`src/rtl/cpu_sequencer_pkg.sv`:
```
// cpu_sequencer_pkg: opcode/ALU encodings, FSM state codes and instruction fields.
// Rev 1.0
`default_nettype none

package cpu_sequencer_pkg;

  localparam logic [3:0] OP_NOP = 4'h0;
  localparam logic [3:0] OP_ADD = 4'h1;
  localparam logic [3:0] OP_SUB = 4'h2;
  localparam logic [3:0] OP_AND = 4'h3;
  localparam logic [3:0] OP_OR  = 4'h4;
  localparam logic [3:0] OP_XOR = 4'h5;
  localparam logic [3:0] OP_MOV = 4'h6;
  localparam logic [3:0] OP_CND = 4'h7;
  localparam logic [3:0] OP_HLT = 4'hF;

  localparam logic [3:0] ALU_NOP = 4'h0;
  localparam logic [3:0] ALU_ADD = 4'h1;
  localparam logic [3:0] ALU_SUB = 4'h2;
  localparam logic [3:0] ALU_AND = 4'h3;
  localparam logic [3:0] ALU_OR  = 4'h4;
  localparam logic [3:0] ALU_XOR = 4'h5;
  localparam logic [3:0] ALU_MOV = 4'h6;
  localparam logic [3:0] ALU_CMP = 4'h7;

  localparam logic [2:0] ST_IDLE   = 3'd0;
  localparam logic [2:0] ST_FETCH  = 3'd1;
  localparam logic [2:0] ST_DECODE = 3'd2;
  localparam logic [2:0] ST_EXEC   = 3'd3;
  localparam logic [2:0] ST_WB     = 3'd4;
  localparam logic [2:0] ST_HALT   = 3'd5;

  localparam int OPC_MSB = 15;
  localparam int OPC_LSB = 12;
  localparam int RD_MSB  = 11;
  localparam int RD_LSB  = 8;
  localparam int RS_MSB  = 7;
  localparam int RS_LSB  = 4;

  typedef struct packed {
    logic [3:0] alu_op;
    logic       writes_rd;
    logic       is_cnd;
    logic       is_hlt;
  } dec_t;

endpackage

`default_nettype wire

```
`src/rtl/cpu_sequencer_if.sv`:
```
// cpu_sequencer_if: instruction-fetch, decode and status signals of the sequencer.
// Rev 1.0
`default_nettype none

interface cpu_sequencer_if #(
  parameter int ADDR_W = 8
);
  logic              run;
  logic              imem_req;
  logic [ADDR_W-1:0] imem_addr;
  logic              imem_ack;
  logic [15:0]       imem_data;
  logic [3:0]        alu_op;
  logic [3:0]        rf_ra;
  logic [3:0]        rf_rb;
  logic [3:0]        rf_wa;
  logic              rf_we;
  logic              alu_z;
  logic [ADDR_W-1:0] pc;
  logic              busy;
  logic              halted;

  modport master (
    input  run, imem_ack, imem_data, alu_z,
    output imem_req, imem_addr, alu_op, rf_ra, rf_rb, rf_wa, rf_we, pc, busy, halted
  );

  modport slave (
    output run, imem_ack, imem_data, alu_z,
    input  imem_req, imem_addr, alu_op, rf_ra, rf_rb, rf_wa, rf_we, pc, busy, halted
  );
endinterface

`default_nettype wire

```
`src/rtl/cpu_sequencer_op_decode.sv`:
```
// op_decode: combinational opcode decoder producing the ALU op and control flags.
// Rev 1.0
`default_nettype none

module op_decode
  import cpu_sequencer_pkg::*;
(
  input  logic [3:0] opcode,
  output dec_t       dec
);

  always_comb begin
    dec = '{alu_op: ALU_NOP, writes_rd: 1'b0, is_cnd: 1'b0, is_hlt: 1'b0};
    case (opcode)
      OP_NOP: dec.alu_op = ALU_NOP;
      OP_ADD: begin dec.alu_op = ALU_ADD; dec.writes_rd = 1'b1; end
      OP_SUB: begin dec.alu_op = ALU_SUB; dec.writes_rd = 1'b1; end
      OP_AND: begin dec.alu_op = ALU_AND; dec.writes_rd = 1'b1; end
      OP_OR:  begin dec.alu_op = ALU_OR;  dec.writes_rd = 1'b1; end
      OP_XOR: begin dec.alu_op = ALU_XOR; dec.writes_rd = 1'b1; end
      OP_MOV: begin dec.alu_op = ALU_MOV; dec.writes_rd = 1'b1; end
      OP_CND: begin dec.alu_op = ALU_CMP; dec.is_cnd = 1'b1; end
      OP_HLT: dec.is_hlt = 1'b1;
      // Undefined opcodes behave as NOP and still advance the PC.
      default: dec.alu_op = ALU_NOP;
    endcase
  end

endmodule

`default_nettype wire

```
`src/rtl/cpu_sequencer.sv`:
```
// cpu_sequencer: multi-cycle FETCH/DECODE/EXEC/WB sequencer owning the PC, IR and halt state.
// Rev 1.0
`default_nettype none

module cpu_sequencer
  import cpu_sequencer_pkg::*;
#(
  parameter int              ADDR_W   = 8,
  parameter logic [ADDR_W-1:0] RESET_PC = '0
) (
  input  logic              clk,
  input  logic              rst_n,
  cpu_sequencer_if.master   bus
);

  logic [2:0]        r_state;
  logic [2:0]        w_state_nxt;
  logic [ADDR_W-1:0] r_pc;
  logic [ADDR_W-1:0] w_pc_step;
  logic [15:0]       r_ir;
  logic              r_z;
  logic              w_exec_or_wb;
  logic              w_unused_ir;
  dec_t              w_dec;

  op_decode u_op_decode (
    .opcode (r_ir[OPC_MSB:OPC_LSB]),
    .dec    (w_dec)
  );

  always_comb begin
    w_state_nxt = r_state;
    case (r_state)
      ST_IDLE:   if (bus.run) w_state_nxt = ST_FETCH;
      ST_FETCH:  if (bus.imem_ack) w_state_nxt = ST_DECODE;
      ST_DECODE: w_state_nxt = w_dec.is_hlt ? ST_HALT : ST_EXEC;
      ST_EXEC:   w_state_nxt = ST_WB;
      ST_WB:     w_state_nxt = bus.run ? ST_FETCH : ST_IDLE;
      ST_HALT:   w_state_nxt = ST_HALT;
      default:   w_state_nxt = ST_IDLE;
    endcase
  end

  // A taken conditional skips the following instruction.
  assign w_pc_step = (w_dec.is_cnd && r_z) ? ADDR_W'(2) : ADDR_W'(1);

  always_ff @(posedge clk or negedge rst_n) begin
    if (!rst_n) begin
      r_state <= ST_IDLE;
      r_pc    <= RESET_PC;
      r_ir    <= '0;
      r_z     <= 1'b0;
    end else begin
      r_state <= w_state_nxt;
      if (r_state == ST_FETCH && bus.imem_ack)
        r_ir <= bus.imem_data;
      if (r_state == ST_EXEC)
        r_z <= bus.alu_z;
      if (r_state == ST_WB)
        r_pc <= r_pc + w_pc_step;
    end
  end

  assign w_exec_or_wb  = (r_state == ST_EXEC) || (r_state == ST_WB);
  assign w_unused_ir   = ^r_ir[3:0];

  assign bus.imem_req  = (r_state == ST_FETCH);
  assign bus.imem_addr = r_pc;
  assign bus.pc        = r_pc;
  assign bus.alu_op    = w_exec_or_wb ? w_dec.alu_op : ALU_NOP;
  assign bus.rf_ra     = r_ir[RD_MSB:RD_LSB];
  assign bus.rf_rb     = r_ir[RS_MSB:RS_LSB];
  assign bus.rf_wa     = r_ir[RD_MSB:RD_LSB];
  assign bus.rf_we     = (r_state == ST_WB) && w_dec.writes_rd;
  assign bus.busy      = (r_state != ST_IDLE) && (r_state != ST_HALT);
  assign bus.halted    = (r_state == ST_HALT);

endmodule

`default_nettype wire

```
`src/flat_wrapper.sv`:
```
// flat-port wrapper written by rule: the top's interface ports become plain ports
module cpu_sequencer_flat import cpu_sequencer_pkg::*;
#(
  parameter int              ADDR_W   = 8,
  parameter logic [ADDR_W-1:0] RESET_PC = '0
)
  (clk, rst_n, bus_run, bus_imem_ack, bus_imem_data, bus_alu_z, bus_imem_req, bus_imem_addr, bus_alu_op, bus_rf_ra, bus_rf_rb, bus_rf_wa, bus_rf_we, bus_pc, bus_busy, bus_halted);
  cpu_sequencer_if #(.ADDR_W(ADDR_W)) bus_i ();
  input  logic clk;
  input  logic rst_n;
  input wire logic [$bits(bus_i.run)-1:0] bus_run;
  input wire logic [$bits(bus_i.imem_ack)-1:0] bus_imem_ack;
  input wire logic [$bits(bus_i.imem_data)-1:0] bus_imem_data;
  input wire logic [$bits(bus_i.alu_z)-1:0] bus_alu_z;
  output wire logic [$bits(bus_i.imem_req)-1:0] bus_imem_req;
  output wire logic [$bits(bus_i.imem_addr)-1:0] bus_imem_addr;
  output wire logic [$bits(bus_i.alu_op)-1:0] bus_alu_op;
  output wire logic [$bits(bus_i.rf_ra)-1:0] bus_rf_ra;
  output wire logic [$bits(bus_i.rf_rb)-1:0] bus_rf_rb;
  output wire logic [$bits(bus_i.rf_wa)-1:0] bus_rf_wa;
  output wire logic [$bits(bus_i.rf_we)-1:0] bus_rf_we;
  output wire logic [$bits(bus_i.pc)-1:0] bus_pc;
  output wire logic [$bits(bus_i.busy)-1:0] bus_busy;
  output wire logic [$bits(bus_i.halted)-1:0] bus_halted;
  assign bus_i.run = bus_run;
  assign bus_i.imem_ack = bus_imem_ack;
  assign bus_i.imem_data = bus_imem_data;
  assign bus_i.alu_z = bus_alu_z;
  assign bus_imem_req = bus_i.imem_req;
  assign bus_imem_addr = bus_i.imem_addr;
  assign bus_alu_op = bus_i.alu_op;
  assign bus_rf_ra = bus_i.rf_ra;
  assign bus_rf_rb = bus_i.rf_rb;
  assign bus_rf_wa = bus_i.rf_wa;
  assign bus_rf_we = bus_i.rf_we;
  assign bus_pc = bus_i.pc;
  assign bus_busy = bus_i.busy;
  assign bus_halted = bus_i.halted;
  cpu_sequencer #(.ADDR_W(ADDR_W), .RESET_PC(RESET_PC)) u_core (.clk(clk), .rst_n(rst_n), .bus(bus_i));
endmodule
```
`config.mk`:
```
export PLATFORM = ihp-sg13g2
export DESIGN_NAME = cpu_sequencer_flat
export DESIGN_NICKNAME = d
export VERILOG_FILES = /design/src/rtl/cpu_sequencer_pkg.sv /design/src/rtl/cpu_sequencer_if.sv /design/src/rtl/cpu_sequencer_op_decode.sv /design/src/rtl/cpu_sequencer.sv /design/src/flat_wrapper.sv
export SDC_FILE = /design/constraint.sdc
export NUM_CORES = 1
export LEC_CHECK = 0
export BUFFER_PORTS_ARGS = -buffer_cell sg13g2_buf_2
export CAP_MARGIN = 10
export CELL_PAD_IN_SITES_DETAIL_PLACEMENT = 1
export CELL_PAD_IN_SITES_GLOBAL_PLACEMENT = 1
export CORE_MARGIN = 30
export CORE_UTILIZATION = 38
export DETAILED_ROUTE_END_ITERATION = 10
export PLACE_DENSITY = 0.89
export SYNTH_ARGS = -nofsm -noshare
export SYNTH_HDL_FRONTEND = slang
export SYNTH_HIERARCHICAL = 1
export SYNTH_SLANG_ARGS = --single-unit
```
`constraint.sdc`:
```
create_clock -name clk -period 1.6 [get_ports clk]
set_clock_uncertainty 0.15 [all_clocks]
set_input_delay 0.24 -clock clk [delete_from_list [all_inputs] [get_ports clk]]
set_output_delay 0.24 -clock clk [all_outputs]
set_load 0.005 [all_outputs]
```
# --- Word level (Yosys, flattened, before mapping) ---
# Index checks and enable logic that the tools add are counted.
totals:
  inputBits: 21
  ff_bits: 28
classes:
  muxes: 11
  n_reduce_logical: 9
  add_sub_neg: 1
  eq_ne: 16
ops:
  columns: ["cell", "n"]
  rows:
  - ["$pmux W3 S7", 1]
  - ["$pmux W3 S6", 1]
  - ["$eq A4 B3 Y1 const B", 4]
  - ["$mux W3", 4]
  - ["$add A8 B8 Y8", 1]
  - ["$eq A4 B2 Y1 const B", 2]
  - ["$eq A3 B2 Y1 const B", 2]
  - ["$eq A3 B3 Y1 const B", 2]
  - ["$reduce_or A6 Y1", 1]
  - ["$eq A4 B1 Y1 const B", 1]
  - ["$eq A4 B4 Y1 const B", 1]
  - ["$logic_and A1 B1 Y1", 4]
  - ["$mux W1", 4]
  - ["$ne A2 B2 Y1 const B", 2]
  - ["$eq A3 B1 Y1 const B", 1]
  - ["$logic_not A3 Y1", 1]
  - ["$ne A3 B3 Y1 const B", 1]
  - ["$reduce_bool A3 Y1", 1]
  - ["$mux W2", 1]
  - ["$reduce_and A2 Y1", 1]
  - ["$logic_or A1 B1 Y1", 1]

# --- Depth between registers and ports, before layout ---
# Gate-level depths: netlist of run 1.
depth:
  word_depth: 5
  depth_mapped: 6
  ltp_nobuf: 6

# --- By module ---
# Netlist of run 1, hierarchy kept.
modules_own_cells:
  columns: ["mod", "area_each_um2", "cells_each", "seq_area_each_um2", "n_inst"]
  rows:
  - ["cpu_sequencer", 2097.4, 105, 1175.7, 1]
  - ["op_decode", 103.4, 10, 0.0, 1]

# --- Worst setup path after synthesis of run 1 ---
# OpenSTA, ideal clock, no wires.
synth_path:
  path_kind: "register -> register"
  start: "register u_core.r_ir[12]"
  end: "register u_core.r_pc[4], in the netlist u_core/bus.imem_addr[4]"
  period_less_slack_ns: 1.200
  t_arrival_ns: 0.927
  path_slack_ns: 0.400
  stages_incl_launch_ff: 7
  path_cell_list: "dfrbpq_1 > nor2b_2 > and3_1 > a21oi_1 > nor3_2 > and4_1 > xor2_1"
synth_rtl:
  columns: ["element", "line_no", "source"]
  rows:
  - ["start, declared", "cpu_sequencer.sv:20", "logic [15:0] r_ir;"]
  - ["start signal, assigned", "cpu_sequencer.sv:56", "r_ir <= bus.imem_data;"]
  - ["end signal, assigned", "cpu_sequencer.sv:60", "r_pc <= r_pc + w_pc_step;"]
  - ["end, declared", "cpu_sequencer.sv:18", "logic [ADDR_W-1:0] r_pc;"]

# --- Worst setup path in the final report of run 1 ---
layout_path:
  start: "register u_core.r_state[0]"
  end: "output port bus_alu_op[2]"
layout_via:
  elab_chain_len: 3
  word_cells_on_any_way: 4
  cone_classes: "eq/ne: 2; mux: 1; reduce/logical: 1"
layout_lines:
  columns: ["element", "line_no", "source"]
  rows:
  - ["start, declared", "cpu_sequencer.sv:16", "logic [2:0] r_state;"]
  - ["start signal, assigned", "cpu_sequencer.sv:54", "r_state <= w_state_nxt;"]
  - ["$eq A3 B2 Y1 or $eq A3 B3 Y1 (tied branches)", "cpu_sequencer.sv:64", "assign w_exec_or_wb = (r_state == ST_EXEC) || (r_state == ST_WB);"]
  - ["$logic_or A1 B1 Y1 (*)", "cpu_sequencer.sv:64", null]
  - ["$mux W3 (*)", "cpu_sequencer.sv:70", "assign bus.alu_op = w_exec_or_wb ? w_dec.alu_op : ALU_NOP;"]
  - ["end, declared", "flat_wrapper.sv:17", "output wire logic [$bits(bus_i.alu_op)-1:0] bus_alu_op;"]
# Mark *: on every way between the ends. The rest lies on a longest branch, timed or not.

==> flow_metrics.env, run 1 <==
export IMPL_drive_above_1_share=0.396
export IMPL_fmax_ghz=0.687
export IMPL_min_period_ns=1.46
export IMPL_critical_path_class="reg -> out"
export IMPL_end_kind="primary output"
export IMPL_drt_pass1_iter_count=4
export IMPL_hold_path_endpoint="u_core/r_ir[10]"
export IMPL_hold_viol_final=0
export IMPL_p_leak_nw=199
export IMPL_overflow=0
export IMPL_slew_headroom=0.912
export IMPL_grt_pass1_wl_mm=7.24
export IMPL_fin_crit_sh=0.910
export IMPL_r2r_start="u_core/r_state[0]"
export IMPL_nNetsFinal=177
export IMPL_setup_viol=0
export IMPL_post_drt_via_cell_ratio=5.55
export IMPL_holdPathStages=2
export IMPL_crit_fanout=8
export IMPL_final_area_sq_um=2570
export IMPL_cts_max_level=2
export IMPL_grt_pass1_vias=902
export IMPL_postCtsHoldBufs=0
export IMPL_vias=855
export IMPL_rr_worst_depth=4
export IMPL_finalSetupTns_ns=0
export IMPL_antenna_left=0
export IMPL_vdd_ir_drop_max_mv=4.98
export IMPL_hpwl_mm=4.36
export IMPL_ys_seq_area_frac=0.534
export IMPL_r2r_end="u_core/r_ir[7]"
export IMPL_top_level_ports=57
export IMPL_tightestPinTransition_ns=0.221
export IMPL_syn_area_sq_um=2200
export IMPL_drv_fanout=0
export IMPL_die_w_um=136
export IMPL_synth_seq_cells=24
export IMPL_die_area_sq_um=18500
export IMPL_hold_start="bus_imem_data[10]"
export IMPL_cts_root_buffer="buf_4"
export IMPL_status="finished, final reports clean"
export IMPL_globalRouteTotalUtil=0.0382
export IMPL_maxCapViolations=0
export IMPL_regToRegSetupSlack_ns=0.23
export IMPL_synth_fp_nets=136
export IMPL_most_common_layout_cells="buf_2 (51), dfrbpq_1 (24), mux2_1 (13)"
export IMPL_drc_errors=0
export IMPL_routed_wl_mm=5.02
export IMPL_ys_warn_count=5
export IMPL_placed_cell_area_sq_um=2500
export IMPL_numCtsBuffers=5
export IMPL_cts_clk_slew_worst_paths_ns=0.04
export IMPL_synthCells=115
export IMPL_cts_resized_gates=0
export IMPL_numPortBuffers=51
export IMPL_wl_per_cell_um=32.6
export IMPL_power_density_nw_per_um2=858
export IMPL_clockBufferDepth=2
export IMPL_place_congestion=0.567
export IMPL_worstSetupStartpointType="register"
export IMPL_antenna_found_initial=0
export IMPL_die_h_um=136
export IMPL_post_route_util=0.449
export IMPL_taps=0
export IMPL_drt_iter0_markers=34
export IMPL_rsz0062_at_grt="no"
export IMPL_arrival_ns=1.07
export IMPL_tritoncts="done"
export IMPL_grt_max_degree=9
export IMPL_diodes=0
export IMPL_clock_latency_ns=0.19
export IMPL_areaGrowthSynthToFinish_pct=16.9
export IMPL_post_cts_setup_buffers=0
export IMPL_ys_types=27
export IMPL_start_util=0.384
export IMPL_hp_class="in -> reg"
export IMPL_rows=20
export IMPL_drv_slew=0
export IMPL_clkSinkCount=24
export IMPL_synth_area_per_cell_sq_um=19.1
export IMPL_final_common_cell="buf_2"
export IMPL_crit_required_ns=1.21
export IMPL_core_region_area_sq_um=5730
[state kept, by name, summed over array words and instances, names as in the netlist]
register and flops:
u_core/r_z 1, u_core/bus.imem_addr 8, u_core/r_state 3, u_core/r_ir 12
[cells in the mapped netlist, drive strengths merged]
cell	instances	area [sq um]
inv	1	5.44
o21ai	3	27.2
nand2b	2	23.6
a21oi	2	18.1
and4	2	29.0
nand3	2	18.1
a21o	1	12.7
tielo	1	7.26
nor3	7	78.0
nor4	1	21.8
buf	24	214
nand2	4	29.0
nand4	1	10.9
nand3b	2	25.4
mux2	13	236
and3	2	25.4
dfrbpq	24	1180
xor2	4	58.1
nor2b	3	30.8
xnor2	4	58.1
nor2	7	50.8
and2	5	45.4
[layout make-up]
| class | count | area, sq um |
|---|---|---|
| multi-input cells | 65 | 798 |
| tie cells | 1 | 7.26 |
| clock buffers | 5 | 72.6 |
| flip-flops and latches | 24 | 1180 |
| fillers | 394 | 3160 |
| inverters | 1 | 5.44 |
| repair buffers | 58 | 513 |
[worst max-delay path by stage]
stage                         endpoint              start  cells after the start  slack, ns
2_1_floorplan  u_core/bus.imem_addr[4]    u_core/r_ir[12]                      6       0.40
3_3_place_gp           u_core/r_ir[10]       bus_imem_ack                      5       0.30
3_5_place_dp            u_core/r_ir[7]  u_core/r_state[0]                      4       0.24
4_1_cts                  bus_alu_op[2]  u_core/r_state[0]                      4       0.13
5_1_grt                  bus_alu_op[0]  u_core/r_state[0]                      4       0.04
6_report                 bus_alu_op[2]  u_core/r_state[0]                      4       0.14
[metrics by stage]
| step | setup WS [ns] | hold WS [ns] | cells | power (W) |
|---|---|---|---|---|
| CTS | 0.132 | 0.0876 | 154 | 0.00223 |
| global route | 0.0406 | 0.0810 | 154 | 0.00233 |
| global placement | 0.302 | 0.129 | 149 | 0.00194 |
| floorplan | 0.400 | 0.126 | 115 | 0.00172 |
| finish | 0.144 | 0.0919 | 154 | 0.00221 |
| detailed placement | 0.239 | 0.144 | 149 | 0.00201 |
[per-layer routing]
metal / vias to the layer above / GRT usage / wire length [um]
Metal1: 467 / - / -
Metal2: 380 / 0.109 / 3190
Metal3: 8 / 0.0505 / 1800
Metal4: 0 / 0 / 26
Metal5: - / 0 / 0
[cells by family (layout without fill, tap and decap cells)]
group / Yosys count / count (layout) / share of synthesized area
buffers and inverters: 25 / 64 / 0.0998
muxes: 13 / 13 / 0.107
other: 1 / 1 / 0.00330
xor gates and xnor gates: 8 / 8 / 0.0528
AOI/OAI and AO/OA: 6 / 6 / 0.0264
and+or+nand+nor: 38 / 38 / 0.176
DFF: 24 / 24 / 0.534
[worst max-delay path, stage by stage (launching register included)]
cell	delay (ns)
dfrbpq_1	0.24
nand2b_2	0.19
o21ai_1	0.22
and2_1	0.14
buf_2	0.08
[power by group]
part | switching [W] | total [W] | internal (W)
clock | 0.000115 | 0.000230 | 0.000115
sequential | 0.000162 | 0.00130 | 0.00114
combinational | 0.000289 | 0.000674 | 0.000385
total | 0.000566 | 0.00221 | 0.00164
Note: power is estimated with default switching activity, not from simulation.
==> inputs of run 2 (changes only) <==
Settings changed: PLACE_DENSITY 0.89 to 0.92.
==> run 2 against run 1 <==
  * Combinational power barely moved
  * Power rose by 0.35%
  * Critical path depth did not move
  * Via count rose by 1.8%
  * Fmax rose by 0.36%
  * Routed wire length rose by 5.3%
==> flow_metrics.env, run 2 (synthesis results as in run 1) <==
export IMPL_postCtsHoldBufs=0
export IMPL_finalSetupTns_ns=0
export IMPL_drc_errors=0
export IMPL_holdWs_ns=0.0870
export IMPL_drt_iter0_markers=44
export IMPL_hp_class="in -> reg"
export IMPL_clockBufferDepth=2
export IMPL_taps=0
export IMPL_globalRouteTotalUtil=0.0394
export IMPL_setup_viol=0
export IMPL_power_density_nw_per_um2=861
export IMPL_drv_fanout=0
export IMPL_pwr_share_seq=0.590
export IMPL_die_area_sq_um=18500
export IMPL_vias=870
export IMPL_drive_above_1_share=0.396
export IMPL_most_common_layout_cells="buf_2 (51), dfrbpq_1 (24), mux2_1 (13)"
export IMPL_p_leak_nw=195
export IMPL_cts_resized_gates=0
export IMPL_cts_clk_slew_worst_paths_ns=0.04
export IMPL_tritoncts="done"
export IMPL_slew_headroom=0.911
export IMPL_grt_pass1_vias=926
export IMPL_arrival_ns=1.06
export IMPL_p_int_w=0.00164
export IMPL_crit_fanout=8
export IMPL_status="finished, final reports clean"
export IMPL_critical_path_class="reg -> out"
export IMPL_start_util=0.384
export IMPL_power_total_w=0.00222
export IMPL_wl_metal3_mm=1.91
export IMPL_nNetsFinal=177
export IMPL_diodes=0
export IMPL_core_region_area_sq_um=5730
export IMPL_fin_crit_sh=0.906
export IMPL_place_congestion=0.537
export IMPL_clkSinkCount=24
export IMPL_clock_latency_ns=0.19
export IMPL_top_register="u_core/r_ir"
export IMPL_sw_frac_of_total=0.259
export IMPL_post_drt_via_cell_ratio=5.65
export IMPL_tightestPinTransition_ns=0.224
export IMPL_overflow=0
export IMPL_regToRegSetupSlack_ns=0.24
export IMPL_maxCapViolations=0
export IMPL_place_ws_ns=0.241
export IMPL_die_h_um=136
export IMPL_routed_wl_mm=5.29
export IMPL_final_area_sq_um=2570
export IMPL_crit_required_ns=1.21
export IMPL_antenna_left=0
export IMPL_largest_reg_flops=12
export IMPL_rr_worst_depth=4
export IMPL_clkPwrFrac=0.107
export IMPL_vdd_ir_drop_max_mv=5.03
export IMPL_antenna_found_initial=0
export IMPL_rows=20
export IMPL_top_level_ports=57
export IMPL_fin_ws_ns=0.150
export IMPL_holdPathStages=2
export IMPL_crit_end="bus_alu_op[2]"
export IMPL_final_common_cell="buf_2"
export IMPL_r2r_start="u_core/r_state[0]"
export IMPL_hpwl_mm=4.46
export IMPL_worstSetupStartpointType="register"
export IMPL_areaGrowthSynthToFinish_pct=16.9
export IMPL_drv_slew=0
export IMPL_end_kind="primary output"
export IMPL_wl_per_cell_um=34.3
export IMPL_die_w_um=136
export IMPL_wl_metal4_um=16
export IMPL_cts_root_buffer="buf_4"
export IMPL_grt_max_degree=9
export IMPL_grt_pass1_wl_mm=7.38
export IMPL_p_comb_frac=0.303
export IMPL_post_cts_setup_buffers=0
export IMPL_crit_start="u_core/r_state[0]"
export IMPL_cts_max_level=2
export IMPL_min_period_ns=1.45
export IMPL_fmax_ghz=0.690
export IMPL_numCtsBuffers=5
export IMPL_drt_pass1_iter_count=4
export IMPL_p_switching_w=0.000574
export IMPL_numPortBuffers=51
export IMPL_rsz0062_at_grt="no"
export IMPL_placed_cell_area_sq_um=2500
export IMPL_r2r_end="u_core/r_ir[4]"
export IMPL_wl_metal2_mm=3.36
export IMPL_hold_viol_final=0
[run 2: cell counts in the layout (fill, tap and decap cells not counted)]
No cell type changed its count.
[run 2: worst min-delay path by stage]
stage	from	to	slack, ns
floorplan	u_core/bus.imem_addr[7]	u_core/bus.imem_addr[7]	0.13
global placement	u_core/bus.imem_addr[7]	u_core/bus.imem_addr[7]	0.13
detailed placement	u_core/bus.imem_addr[7]	u_core/bus.imem_addr[7]	0.15
CTS	bus_imem_data[12]	u_core/r_ir[12]	0.08
global route	bus_imem_data[15]	u_core/r_ir[15]	0.08
finish	bus_imem_data[12]	u_core/r_ir[12]	0.09
[run 2: area by class of cell]
class / instances / area [sq um]
flip-flops and latches: 24 / 1180
multi-input cells: 65 / 798
tie cells: 1 / 7.26
repair buffers: 58 / 513
inverters: 1 / 5.44
fillers: 409 / 3160
clock buffers: 5 / 72.6
[run 2: layer usage]
metal	vias to the layer above	GRT usage	part of all wire
Metal2	396	0.115	0.64
Metal3	8	0.0505	0.36
Metal1	466	-	-
Metal5	-	0	0
Metal4	0	0	0.0030
[run 2: critical path: stages, from the launching register on]
cell and delay, ns:
dfrbpq_1 0.24, nand2b_2 0.19, o21ai_1 0.21, and2_1 0.14, buf_2 0.09
[run 2: power by group through the flow]
| stage | registers [W] | clock network [W] | logic, W |
|---|---|---|---|
| after floorplan | 0.00126 | 0 | 0.000458 |
| after global placement | 0.00129 | 0 | 0.000654 |
| after detailed placement | 0.00132 | 0 | 0.000687 |
| after CTS | 0.00131 | 0.000243 | 0.000691 |
| after global routing | 0.00133 | 0.000261 | 0.000739 |
| final | 0.00131 | 0.000237 | 0.000671 |
[run 2: stage by stage]
stage          instances  utilization
3_5_place_dp         149        0.436
5_1_grt              154        0.449
6_report             154        0.449
2_1_floorplan        115            -
3_3_place_gp         149        0.436
4_1_cts              154        0.449
==> inputs of run 3 (changes only) <==
Settings changed: ABC_AREA set to 1, CORE_UTILIZATION 38 to 37, PLACE_DENSITY 0.92 to 0.91.
==> run 3 against run 2 <==
  * Area after synthesis hardly changed
  * Fmax fell by 0.24%
  * Worst hold slack worse by 0.0032 ns
  * Die area grew 1.5%
  * Via count grew 6.4%
  * Setup slack got worse by 0.0034 ns
  * Design area increased by 2.3%
  * Routed wire length decreased by 0.95%
  * Clock power about the same
  * Critical endpoint is now bus_alu_op[1]
  * Cell count increased by 9.1%
  * Largest cell class unchanged
  * Global-route usage is essentially flat
  * Power rose by 2.8%
==> flow_metrics.env, run 3 <==
export IMPL_cts_max_level=2
export IMPL_overflow=0
export IMPL_final_common_cell="buf_2"
export IMPL_largest_reg_flops=12
export IMPL_min_period_ns=1.45
export IMPL_setup_viol=0
export IMPL_ys_warn_count=5
export IMPL_maxCapViolations=0
export IMPL_slew_headroom=0.885
export IMPL_fillers=407
export IMPL_p_int_w=0.00167
export IMPL_fmax_ghz=0.688
export IMPL_ys_seq_area_frac=0.535
export IMPL_vias=926
export IMPL_synth_comb_area_leader="simple AND/OR/NAND/NOR gates"
export IMPL_power_density_nw_per_um2=866
export IMPL_placed_cell_area_sq_um=2560
export IMPL_clkSinkCount=24
export IMPL_hp_class="in -> reg"
export IMPL_die_h_um=137
export IMPL_antenna_found_initial=0
export IMPL_drc_errors=0
export IMPL_wl_per_cell_um=31.2
export IMPL_vdd_ir_drop_max_mv=7.35
export IMPL_pwr_share_seq=0.566
export IMPL_post_cts_setup_buffers=0
export IMPL_start_util=0.379
export IMPL_top_usage_layer="Metal2"
export IMPL_metal3_usage=0.0586
export IMPL_cts_root_buffer="buf_4"
export IMPL_synthCells=127
export IMPL_grt_pass1_vias=1035
export IMPL_taps=0
export IMPL_postCtsHoldBufs=0
export IMPL_routed_wl_mm=5.24
export IMPL_metal2_usage=0.104
export IMPL_top_register="u_core/r_ir"
export IMPL_globalRouteTotalUtil=0.0392
export IMPL_p_comb_frac=0.330
export IMPL_crit_required_ns=1.21
export IMPL_yosys_most_used_dff="dfrbpq_1"
export IMPL_nNetsFinal=191
export IMPL_synthTopCellsByArea="dfrbpq_1 (53%), mux2_1 (11%), buf_1 (6.9%)"
export IMPL_critical_path_class="reg -> out"
export IMPL_synthMuxAreaShare=0.107
export IMPL_numPortBuffers=51
export IMPL_post_drt_via_cell_ratio=5.51
export IMPL_clkPwrFrac=0.104
export IMPL_cts_resized_gates=0
export IMPL_synth_area_per_cell_sq_um=17.3
export IMPL_yosys_area_top_type="dfrbpq_1"
export IMPL_tightestPinTransition_ns=0.288
export IMPL_p_leak_nw=198
export IMPL_areaGrowthSynthToFinish_pct=19.6
export IMPL_worst_path_buf_inv=2
export IMPL_synth_top_cell_area_share=0.535
export IMPL_diodes=0
export IMPL_synth_compound_area_frac=0.0388
export IMPL_ys_types=23
export IMPL_fin_crit_sh=0.909
export IMPL_hold_viol_final=0
export IMPL_slowest_delay_ns=0.26
export IMPL_drt_iter0_markers=62
export IMPL_drt_pass1_iter_count=4
export IMPL_most_common_layout_cells="buf_2 (51), dfrbpq_1 (24), mux2_1 (13)"
export IMPL_rows=20
export IMPL_die_area_sq_um=18800
export IMPL_arrival_ns=1.06
export IMPL_die_w_um=137
export IMPL_clockBufferDepth=2
export IMPL_drv_fanout=0
export IMPL_drive_above_1_share=0.417
export IMPL_cp_slowest_cell="nor3_1"
export IMPL_yosysMostFrequentCell="dfrbpq_1"
export IMPL_synth_seq_cells=24
export IMPL_hpwl_mm=4.55
export IMPL_clock_latency_ns=0.19
export IMPL_synth_fp_nets=148
export IMPL_status="finished, final reports clean"
export IMPL_synth_common_cells="dfrbpq_1 (24), buf_1 (21), mux2_1 (13)"
export IMPL_grt_max_degree=9
export IMPL_finalSetupTns_ns=0
export IMPL_wl_metal3_mm=2.28
export IMPL_numCtsBuffers=5
export IMPL_end_kind="primary output"
export IMPL_rsz0062_at_grt="no"
export IMPL_wl_metal2_mm=2.94
export IMPL_p_switching_w=0.000607
export IMPL_drv_slew=0
export IMPL_final_area_sq_um=2630
export IMPL_cts_clk_slew_worst_paths_ns=0.04
export IMPL_sw_frac_of_total=0.267
export IMPL_place_congestion=0.562
export IMPL_core_region_area_sq_um=5810
export IMPL_path_cells="inv_1, nor3_1, nor2_1, nor2b_1, buf_2"
export IMPL_tritoncts="done"
export IMPL_grt_pass1_wl_mm=7.85
export IMPL_wl_metal4_um=14
export IMPL_syn_area_sq_um=2200
export IMPL_path_delay_family="simple AND/OR/NAND/NOR gates"
export IMPL_synth_simple_area_share=0.165
export IMPL_synthXorXnorAreaFrac=0.0330
export IMPL_crit_fanout=5
export IMPL_top_level_ports=57
export IMPL_multi_input_area_sq_um=757
export IMPL_regArea_sq_um=1180
export IMPL_globalRoutemetal4Util=0
export IMPL_antenna_left=0
export IMPL_worstSetupStartpointType="register"
-- run 3: cell types whose count changed after synthesis, moves of 2 or more --
cell / delta
inv_1: +11
nand2_2: +7
a21oi_1: +5
nor2b_1: +5
nor2_1: -4
and2_1: -3
inv_4: +3
xor2_1: -3
and3_1: -2
and4_1: -2
o21ai_1: -2
-- run 3: final timing paths --
check	cells past startpoint	to	slack, ns	from
setup / recovery	5	bus_alu_op[1]	0.15	u_core/r_state[1]
hold / removal	2	u_core/r_ir[14]	0.08	bus_imem_data[14]
setup reg to reg	8	u_core/bus.imem_addr[6]	0.16	u_core/r_ir[13]
hold reg to reg	1	u_core/bus.imem_addr[7]	0.16	u_core/bus.imem_addr[7]
max in group asynchronous	2	u_core/bus.imem_addr[0]	0.88	rst_n
min in group asynchronous	1	u_core/bus.imem_addr[6]	0.12	rst_n
-- run 3: worst reg2reg max path, stage by stage, from the launching register on --
cell	delay (ns)
dfrbpq_1	0.23
nand2_2	0.09
nor3_1	0.09
nand2_1	0.09
nand2_1	0.07
nand3_1	0.13
nor3_2	0.19
nand3_1	0.16
xnor2_1	0.12
-- run 3: cell families after synthesis --
logic type,count (synthesis)
compound gates,9
xor+xnor,5
buf+inv,37
flops,24
mux,13
other cells,1
simple gates,38
-- run 3: power groups by stage --
| stage | Sequential (W) | Combinational [W] | Clock, W |
|---|---|---|---|
| 2_1_floorplan | 0.00126 | 0.000487 | 0 |
| 3_3_place_gp | 0.00129 | 0.000734 | 0 |
| 3_5_place_dp | 0.00130 | 0.000773 | 0 |
| 4_1_cts | 0.00129 | 0.000773 | 0.000247 |
| 5_1_grt | 0.00132 | 0.000838 | 0.000263 |
| 6_report | 0.00129 | 0.000751 | 0.000237 |
-- run 3: layout make-up --
cell class              count  area share
clock buffers               5      0.0276
inverters                  15      0.0372
flip-flops and latches     24       0.447
tie cells                   1     0.00276
repair buffers             58       0.198
multi-input cells          65       0.288
-- run 3: per-layer routing --
| metal | vias to the layer above | part of all wire |
|---|---|---|
| Metal1 | 491 | - |
| Metal5 | - | 0 |
| Metal3 | 4 | 0.44 |
| Metal2 | 431 | 0.56 |
| Metal4 | 0 | 0.0027 |
-- run 3: metrics by stage --
stage                util  std cells  power, W  setup WS (ns)  hold WS, ns
global route        0.453        168   0.00242        0.00612       0.0709
detailed placement  0.441        163   0.00207          0.154        0.148
global placement    0.441        163   0.00202          0.268        0.132
finish              0.453        168   0.00228          0.146       0.0839
floorplan               -        127   0.00175          0.310        0.126
CTS                 0.453        168   0.00231          0.116       0.0743
